[config.mk]
export PLATFORM = ihp-sg13g2
export DESIGN_NAME = mvu_pe_binary_acc
export DESIGN_NICKNAME = d
export VERILOG_FILES = /design/src/rtl/mvu_pe_binary_acc.sv
export SDC_FILE = /design/constraint.sdc
export NUM_CORES = 1
export LEC_CHECK = 0
export BUFFER_PORTS_ARGS = -buffer_cell sg13g2_buf_2
export CAP_MARGIN = 10
export CORE_ASPECT_RATIO = 1.4
export CORE_MARGIN = 22
export CORE_UTILIZATION = 45
export DETAILED_ROUTE_END_ITERATION = 12
export GPL_ROUTABILITY_DRIVEN = 0
export SKIP_LAST_GASP = 1
export SLEW_MARGIN = 25
export SYNTH_ARGS = -nofsm -noshare
export SYNTH_HDL_FRONTEND = slang
export SYNTH_SLANG_ARGS = --single-unit
export TNS_END_PERCENT = 1
[constraint.sdc]
create_clock -name clk -period 1.9 [get_ports clk]
set_input_delay 0.285 -clock clk [delete_from_list [all_inputs] [get_ports clk]]
set_output_delay 0.285 -clock clk [all_outputs]
set_load 0.02 [all_outputs]
[src/rtl/mvu_pe_binary_acc.sv]
// mvu_pe_binary_acc: consumer side of the binary SIMD multiplier lanes in a PE.
//
// Each accepted beat carries SIMD signed lane products.
// - Stage 1 registers the sign-extended lane sum together with first/last flags.
// - Stage 2 folds SF beats into one accumulator word and pushes the finished word
//   into a DEPTH-entry first-word-fall-through output FIFO.
//
// Ports:
//   clk, rst_n        clock, asynchronous active-low reset
//   in_v / in_rdy     input beat handshake
//   in_prod           SIMD lane products, lane k at [k*TDstI +: TDstI]
//   out_v / out_rdy   output word handshake
//   out_acc           accumulated word (head of the output FIFO)
//   busy              partial group, in-flight beat or buffered result outstanding
//
// Build option:
//   MVAU_ACC_SAT_EN   when defined, the stage-2 add saturates to the signed TO range.
//                     Once a group saturates it stays clamped until the group ends.
//                     When undefined, the add wraps modulo 2^TO.

module mvu_pe_binary_acc #(
    parameter int unsigned SIMD  = 4,
    parameter int unsigned TDstI = 4,
    parameter int unsigned TO    = 16,
    parameter int unsigned SF    = 3,
    parameter int unsigned DEPTH = 2
) (
    input  logic                  clk,
    input  logic                  rst_n,
    input  logic                  in_v,
    output logic                  in_rdy,
    input  logic [SIMD*TDstI-1:0] in_prod,
    output logic                  out_v,
    input  logic                  out_rdy,
    output logic [TO-1:0]         out_acc,
    output logic                  busy
);

    localparam int unsigned CntW = (SF > 1) ? $clog2(SF) : 1;
    localparam int unsigned PtrW = $clog2(DEPTH);
    localparam int unsigned OccW = $clog2(DEPTH + 1);

    logic            accept;
    logic [CntW-1:0] cnt_q, cnt_d;
    logic            beat_last;
    logic            beat_first;
    logic [TO-1:0]   lane_sum;

    logic            s1_v_q;
    logic            s1_last_q;
    logic            s1_first_q;
    logic [TO-1:0]   s1_sum_q;

    logic [TO-1:0]   acc_q, acc_d;
    logic [TO-1:0]   base;

    logic [TO-1:0]   mem_q [DEPTH];
    logic [PtrW-1:0] rd_ptr_q, wr_ptr_q;
    logic [OccW-1:0] occ_q, occ_d;
    logic [OccW:0]   pending;
    logic            push, pop;

    // ---------------------------------------------------------------
    // Input handshake and beat counter
    // ---------------------------------------------------------------
    // Every beat is gated, not only last beats. The count includes results
    // already buffered plus a finished group still sitting in stage 1. That
    // keeps the FIFO from ever being pushed while full.
    assign pending = {1'b0, occ_q} + (OccW + 1)'(s1_v_q & s1_last_q);
    assign in_rdy  = rst_n & (pending < (OccW + 1)'(DEPTH));
    assign accept  = in_v & in_rdy;

    assign beat_last  = (cnt_q == CntW'(SF - 1));
    assign beat_first = (cnt_q == '0);

    always_comb begin
        cnt_d = cnt_q;
        if (accept) begin
            cnt_d = beat_last ? '0 : cnt_q + 1'b1;
        end
    end

    // Sign-extend each lane to TO bits before summing.
    always_comb begin
        lane_sum = '0;
        for (int k = 0; k < int'(SIMD); k++) begin
            lane_sum = lane_sum + {{(TO - TDstI){in_prod[k*TDstI + TDstI - 1]}},
                                   in_prod[k*TDstI +: TDstI]};
        end
    end

    // ---------------------------------------------------------------
    // Stage 1: registered lane reduction
    // ---------------------------------------------------------------
    always_ff @(posedge clk or negedge rst_n) begin
        if (!rst_n) begin
            cnt_q      <= '0;
            s1_v_q     <= 1'b0;
            s1_last_q  <= 1'b0;
            s1_first_q <= 1'b0;
            s1_sum_q   <= '0;
        end else begin
            cnt_q  <= cnt_d;
            s1_v_q <= accept;
            if (accept) begin
                s1_last_q  <= beat_last;
                s1_first_q <= beat_first;
                s1_sum_q   <= lane_sum;
            end
        end
    end

    // ---------------------------------------------------------------
    // Stage 2: accumulator
    // ---------------------------------------------------------------
    // The first beat of a group starts from zero, so no separate clear is needed.
    assign base = s1_first_q ? '0 : acc_q;

`ifdef MVAU_ACC_SAT_EN
    localparam logic [TO-1:0] MaxVal = {1'b0, {(TO - 1){1'b1}}};
    localparam logic [TO-1:0] MinVal = {1'b1, {(TO - 1){1'b0}}};

    logic        sat_q, sat_d;
    logic [TO:0] wide;
    logic        ovf;

    assign wide = {base[TO-1], base} + {s1_sum_q[TO-1], s1_sum_q};
    assign ovf  = wide[TO] != wide[TO-1];

    always_comb begin
        acc_d = acc_q;
        sat_d = sat_q;
        if (s1_v_q) begin
            if (!s1_first_q && sat_q) begin
                // Clamped earlier in this group: hold the limit.
                acc_d = acc_q;
                sat_d = 1'b1;
            end else if (ovf) begin
                acc_d = wide[TO] ? MinVal : MaxVal;
                sat_d = 1'b1;
            end else begin
                acc_d = wide[TO-1:0];
                sat_d = 1'b0;
            end
        end
    end

    always_ff @(posedge clk or negedge rst_n) begin
        if (!rst_n) begin
            sat_q <= 1'b0;
        end else begin
            sat_q <= sat_d;
        end
    end
`else
    always_comb begin
        acc_d = acc_q;
        if (s1_v_q) begin
            acc_d = base + s1_sum_q;
        end
    end
`endif

    always_ff @(posedge clk or negedge rst_n) begin
        if (!rst_n) begin
            acc_q <= '0;
        end else begin
            acc_q <= acc_d;
        end
    end

    // ---------------------------------------------------------------
    // Output FIFO (first-word-fall-through)
    // ---------------------------------------------------------------
    // A finished group is written straight from the stage-2 adder output.
    // The result therefore becomes visible two cycles after the last beat.
    assign push = s1_v_q & s1_last_q;
    assign pop  = out_v & out_rdy;

    always_comb begin
        occ_d = occ_q;
        if (push && !pop) begin
            occ_d = occ_q + 1'b1;
        end else if (!push && pop) begin
            occ_d = occ_q - 1'b1;
        end
    end

    always_ff @(posedge clk or negedge rst_n) begin
        if (!rst_n) begin
            for (int i = 0; i < int'(DEPTH); i++) begin
                mem_q[i] <= '0;
            end
            rd_ptr_q <= '0;
            wr_ptr_q <= '0;
            occ_q    <= '0;
        end else begin
            occ_q <= occ_d;
            if (push) begin
                mem_q[wr_ptr_q] <= acc_d;
                wr_ptr_q <= (wr_ptr_q == PtrW'(DEPTH - 1)) ? '0 : wr_ptr_q + 1'b1;
            end
            if (pop) begin
                rd_ptr_q <= (rd_ptr_q == PtrW'(DEPTH - 1)) ? '0 : rd_ptr_q + 1'b1;
            end
        end
    end

    assign out_v   = (occ_q != '0);
    assign out_acc = out_v ? mem_q[rd_ptr_q] : '0;
    assign busy    = (cnt_q != '0) | s1_v_q | (occ_q != '0);

endmodule

==> results of run 1 <==
cell usage after synthesis, types with 14 or more instances:
master    count  share of area (%)
nor2_1       32                2.7
o21ai_1      81                8.7
nand2b_1     31                3.3
a21oi_1      53                5.7
xnor2_1      18                3.1
nand3_1      15                1.6
a21o_1       14                2.1
buf_1        35                3.0
dfrbpq_1     62                 36
nor3_1       27                2.9
nand2_1      97                8.3
inv_1        29                1.9
buf_8        14                3.9
per-layer routing:
layer / GRT usage, % / vias to the layer above
Metal5: 0 / -
Metal3: 9.14 / 105
Metal4: 0.126 / 3
Metal2: 17.4 / 1891
Metal1: - / 2273
through the flow:
step | total power, mW | instances | setup slack, ns | utilization, % | instance area (sq um)
2_1_floorplan | 4.49 | 621 | 0.401 | - | 8470
3_3_place_gp | 4.69 | 654 | 0.256 | 46.2 | 8490
3_5_place_dp | 4.76 | 654 | 0.201 | 46.2 | 8490
4_1_cts | 6.50 | 673 | 0.197 | 50.4 | 9250
5_1_grt | 6.85 | 673 | 0.0429 | 50.4 | 9250
6_report | 6.47 | 673 | 0.203 | 50.4 | 9250
logic make-up after synthesis:
logic type / synth area share (%)
flops: 35.9
simple gates: 27.2
compound gates: 19.7
buf+inv: 10.3
xor+xnor: 3.94
mux: 3.02
power by group:
group          switching [mW]  internal [mW]  total, mW
clock                   0.458           1.26       1.72
sequential              0.300           2.50       2.80
combinational            1.13          0.821       1.95
final timing paths:
| check | cells past startpoint | to |
|---|---|---|
| worst max-delay path | 8 | mem_q[11] |
| worst min-delay path | 3 | rd_ptr_q |
| worst max register to register | 8 | mem_q[11] |
| worst min register to register | 2 | mem_q[8] |
| max in group asynchronous | 4 | mem_q[15] |
| min in group asynchronous | 1 | s1_last_q |
area by class of cell:
cell class	instances	area [sq um]	area share, %
Clock buffer	17	749	8.10
Clock inverter	2	10.9	0.118
Inverter	29	158	1.71
Multi-Input combinational cell	471	4560	49.3
Sequential cell	62	3040	32.8
Timing Repair Buffer	92	738	7.98
sequential cells by signal (all words and copies together), names as in the netlist:
register   cells
acc_q         16
cnt_q          2
s1_sum_q       6
occ_q          2
s1_v_q         1
s1_last_q      1
wr_ptr_q       1
rd_ptr_q       1
mem_q         32
worst max-delay path: stages (launching register included):
cell      delay (ns)
dfrbpq_1        0.20
a21o_1          0.14
a221oi_1        0.20
nor3_2          0.11
nand3b_1        0.31
a21oi_1         0.16
mux2_1          0.18
o21ai_1         0.15
mux2_1          0.13
cell usage in the layout, fill, tap and decap left out, types with 27 or more instances in the layout:
master | Yosys | final
buf_2 | 3 | 39
dfrbpq_1 | 62 | 62
nand2_1 | 97 | 97
a21oi_1 | 53 | 53
buf_1 | 35 | 53
nor2_1 | 32 | 32
o21ai_1 | 81 | 81
inv_1 | 29 | 31
nand2b_1 | 31 | 31
nor3_1 | 27 | 27
==> reports/qor.yml, run 1 <==
timing:
  tns_ns: 0
  hold_slack_ns: 0.186
  grt_setup_unrepaired: "no"
  tightestPinTransition_ns: 0.318
  maxSlewViolCount: 0
  fin_skew_ns: 0.00395
  drv_fanout: 1
  slew_headroom_pct: 87.3
  period_share_pct: 89.3
  finalHoldViolCount: 0
  fmax_ghz: 0.589
  setup_viol_count_final: 0
  min_period_ns: 1.70
worst_setup_path:
  path_class: "flop to flop"
  startpoint: "acc_q[0]"
  crit_path_max_fanout: 7
  cp_data_required_time_ns: 2.08
  r2r_start: "acc_q[0]"
  r2r_slack_ns: 0.20
  crit_path_end_kind: "flop"
  startpoint_type: "flop"
  crit_arrival_ns: 1.87
run:
  maxCapViolations: 0
floorplanning:
  die_area_sq_um: 33000
  tap-cell-count: 0
  io_pins: 39
  die_width_um: 160
  rows: 42
  initial_core_util_pct: 46.1
  core_area_sq_um: 18400
  dieHeight_um: 206
route:
  top_layer_used: "Metal5"
  antenna_left: 0
  dr.pass1.iters: 4
  via_per_inst: 6.35
  metal3WireLength_um: 6270
  wl_metal4_um: 683
  via_count: 4272
  drtIter0Drc: 207
  wl_metal2_um: 8160
  drc: 0
  wire_per_inst_um: 22.5
  finalWirelength_um: 15100
synth:
  avgSynthCellArea_sq_um: 13.6
  syn_nets: 641
  syn_inst: 621
  ys_warn_count: 1
  synth_flop_cell: "dfrbpq_1"
  synth.distinct_cells: 35
  ys_ff_latch: 62
  netlist_area_sq_um: 8470
  ys_seq_area_share_pct: 35.9
cts:
  cts_hold_buf: 0
  cts_buffer_depth: 2
  cts-root-buf: "buf_8"
  clk_pin_slew_worst_paths_ns: 0.03
  cts.sinks: 62
  cts-resized-gates: 0
  insertion_delay_ns: 0.29
  postCtsSetupBuffers: 0
  htree_num_levels: 4
  cts_inserted_buffers: 17
  cts_tree: "built"
pwr:
  p_leak_nw: 621
  vdd_ir_drop_max_mv: 13.4
  power_density_nw_per_um2: 699
finish:
  fill_cells: 1089
  drive_above_1_share_pct: 9.66
  area_growth_pct: 9.28
  diodes: 0
  final_nets: 693
global_route:
  antenna_found_initial: 0
  track_usage_pct: 6.41
  overflow: 0
  grt_start_max_net_pins: 17
  grt_pass1_vias: 4087
  grt_pass1_wl_um: 24400
worst_hold_path:
  worstHoldStart: "out_rdy"
  min_path_type: "input pin to flop"
outcome:
  outcome: "complete, but fails checks"
  violations: "fanout limit"
place:
  numPortBuffers: 38
  hpwl_um: 12000
Power figures use the tool's default switching activity.
==> run 2: changes to the inputs <==
--- a/config.mk
+++ b/config.mk
@@ -5,6 +5,7 @@
 export SDC_FILE = /design/constraint.sdc
 export NUM_CORES = 1
 export LEC_CHECK = 0
+export ABC_AREA = 1
 export BUFFER_PORTS_ARGS = -buffer_cell sg13g2_buf_2
 export CAP_MARGIN = 10
 export CORE_ASPECT_RATIO = 1.4
==> reports/qor.yml, run 2 <==
worst_setup_path:
  r2r_slack_ns: 0.06  # -0.14 ns
  crit_family: "simple AND/OR/NAND/NOR gates"
  path_class: "flop to flop"
  crit_path_end_kind: "flop"
  r2r-end: "mem_q[30]"
  r2r_start: "cnt_q[0]"
  startpoint_type: "flop"
  crit_path_top_delay_cell: "dfrbpq_2"
  cp_data_required_time_ns: 2.07  # about the same
  crit_path_max_incr_delay_ns: 0.21  # -0.10 ns
  crit_arrival_ns: 2.01  # +0.14 ns
  path_buf_inv: 1  # +1
  crit_cells: 19  # +11
  crit_path_max_fanout: 7  # unchanged
  critPathMostFrequentCell: "nand3_1"
  r2r_cells: 19  # +11
  path_cells: "inv_8 > nand3_1 > o21ai_1 > nand2_2 > nand2_2 > nand2_2 > nand2_2 > nand2_2 > nand3_1 > nand3_1 > o21ai_1 > nand4_1 > nand2_1 > nand3_1 > nand2_1 > nand2_1 > nand3_1 > nand3_1 > nand2_1"
timing:
  min_period_ns: 1.84  # +0.141 ns
  fin_skew_ns: 0.0106  # +0.00662 ns
  finalHoldViolCount: 0  # unchanged
  fmax_ghz: 0.544  # -7.6%
  tightestPinTransition_ns: 0.499  # +0.181 ns
  grt_setup_unrepaired: "yes"
  fin_ws_ns: 0.0625  # -0.141 ns
  slew_headroom_pct: 80.1  # -7.2 points
  drv_fanout: 1  # unchanged
  maxSlewViolCount: 0  # unchanged
  period_share_pct: 96.7  # +7.4 points
  setup_viol_count_final: 0  # unchanged
floorplanning:
  initial_core_util_pct: 46.2  # +0.081 points
  io_pins: 39  # unchanged
  core_area_sq_um: 14200  # -23%
  die_area_sq_um: 27300  # -17%
  rows: 37  # -12%
  die_width_um: 146  # -8.6%
  dieHeight_um: 187  # -9.4%
  tap-cell-count: 0  # unchanged
cts:
  cts.sinks: 62  # unchanged
  cts_buffer_depth: 2  # unchanged
  cts_inserted_buffers: 17  # unchanged
  htree_num_levels: 4  # unchanged
  cts_tree: "built"
  clk_pin_slew_worst_paths_ns: 0.03  # about the same
  insertion_delay_ns: 0.29  # about the same
  cts-root-buf: "buf_8"
  cts_hold_buf: 0  # unchanged
pwr:
  power_density_nw_per_um2: 860  # +23%
  power_mw: 6.75  # +4.4%
  vdd_ir_drop_max_mv: 7.19  # -46%
  p_leak_nw: 448  # -28%
synth:
  yosys.area.top_type_share_pct: 46.2  # +10 points
  netlist_area_sq_um: 6570  # -22%
  syn_inst: 464  # -25%
  synth_flop_cell: "dfrbpq_1"
  synth.distinct_cells: 24  # -31%
  avgSynthCellArea_sq_um: 14.2  # +3.9%
  ys_seq_area_share_pct: 46.2  # +10 points
  yosys-top-cells-area: "dfrbpq_1 (46%), a21oi_1 (8.6%), xnor2_1 (7.5%), nor2_1 (6.4%), nand2_1 (6.2%)"
  synth_top_cell_by_area: "dfrbpq_1"
  ys_warn_count: 1  # unchanged
  syn_nets: 484  # -24%
  ys_ff_latch: 62  # unchanged
  yosys-top-cells-count: "a21oi_1 (62), dfrbpq_1 (62), nor2_1 (58), inv_1 (57), nand2_1 (56)"
finish:
  biggestRegsByFlops: "mem_q (32), acc_q (16), s1_sum_q (6)"
  mostFrequentLayoutCell: "a21oi_1"
  fin_util_pct: 55.1  # +4.8 points
  layout.cells.non_filler: 545  # -19%
  final_cell_area_sq_um: 7850  # -15%
  largest_register_ffs: 32  # unchanged
  drive_above_1_share_pct: 12.5  # +2.8 points
  layout_common_cells: "a21oi_1 (62), dfrbpq_1 (61), inv_1 (59), nor2_1 (58), nand2_1 (54)"
  final_nets: 565  # -18%
  top_register: "mem_q"
  diodes: 0  # unchanged
  area_growth_pct: 19.4
outcome:
  violations: "fanout limit"
  outcome: "complete, but fails checks"
global_route:
  grt_pass1_vias: 3061  # -25%
  grt_start_max_net_pins: 17  # unchanged
  grt_pass1_wl_um: 18100  # -26%
  antenna_found_initial: 0  # unchanged
  overflow: 0  # unchanged
  track_usage_pct: 5.96  # -0.45 points
route:
  wire_per_inst_um: 20.4  # -9.2%
  via_per_inst: 5.51  # -13%
  finalWirelength_um: 11100  # -27%
  via_count: 3003  # -30%
  dr.pass1.iters: 4  # unchanged
  antenna_left: 0  # unchanged
  drc: 0  # unchanged
  drtIter0Drc: 99  # -52%
place:
  placed_area_sq_um: 7060  # -17%
  preCtsSetupSlack_ns: 0.0655  # -0.136 ns
  place_inst: 524  # -20%
  hpwl_um: 8810  # -26%
  numPortBuffers: 38  # unchanged
run:
  maxCapViolations: 0  # unchanged
worst_hold_path:
  min_path_type: "input pin to async pin"
run 2: per-stage QoR:
stage	hold WS, ns	setup TNS [ns]
after CTS	0.138	0
after global placement	0.286	0
final	0.159	0
after global routing	0.122	-1.20
after detailed placement	0.288	0
after floorplan	0.271	0
run 2: worst max-delay path by stage:
stage / startpoint / to / slack [ns]
after CTS: cnt_q[0] / mem_q[30] / 0.05
after floorplan: cnt_q[0] / mem_q[31] / 0.19
after global placement: cnt_q[0] / mem_q[30] / 0.09
final: cnt_q[0] / mem_q[30] / 0.06
after detailed placement: cnt_q[0] / mem_q[31] / 0.07
after global routing: cnt_q[0] / mem_q[30] / -0.14
run 2: final cells by class:
cell class              count  area [sq um]
clock inverters             2          10.9
inverters                  58           328
flip-flops and latches     62          3040
repair buffers             82           682
multi-input cells         324          3040
clock buffers              17           749
fillers                   814          6380
run 2: power breakdown:
group	total, mW	internal [mW]	switching (mW)
clock	1.72	1.26	0.458
sequential	2.84	2.60	0.241
combinational	2.19	0.900	1.29
total	6.75	4.76	1.99
run 2: per-layer routing:
metal / routed length [um] / vias up / part of all wire (%) / global-route usage (%)
Metal2: 6470 / 1265 / 58 / 16.1
Metal4: 188 / 0 / 1.7 / 0
Metal3: 4460 / 38 / 40 / 8.73
Metal5: 0 / - / 0 / 0
Metal1: - / 1700 / - / -
run 2: cell families after synthesis:
family | count (synthesis) | share of synthesized area (%)
AOI/OAI and AO/OA | 106 | 15.2
muxes | 1 | 0.276
DFF | 62 | 46.2
and+or+nand+nor | 175 | 21.3
buffers and inverters | 78 | 7.70
xor gates and xnor gates | 42 | 9.27
run 2: worst reg2reg max path, delay by kind of cell (launching register included):
| family | cells | stage delay (ns) |
|---|---|---|
| simple gates | 16 | 1.18 |
| compound gates | 2 | 0.30 |
| flops | 1 | 0.21 |
| buf+inv | 1 | 0.03 |
run 2: timing repair:
| item | 4_1_cts | 5_1_grt |
|---|---|---|
| setup buffers | 0 | 2 |
| gates resized for setup | 0 | 3 |
| endpoints found under the setup margin | 0 | 15 |
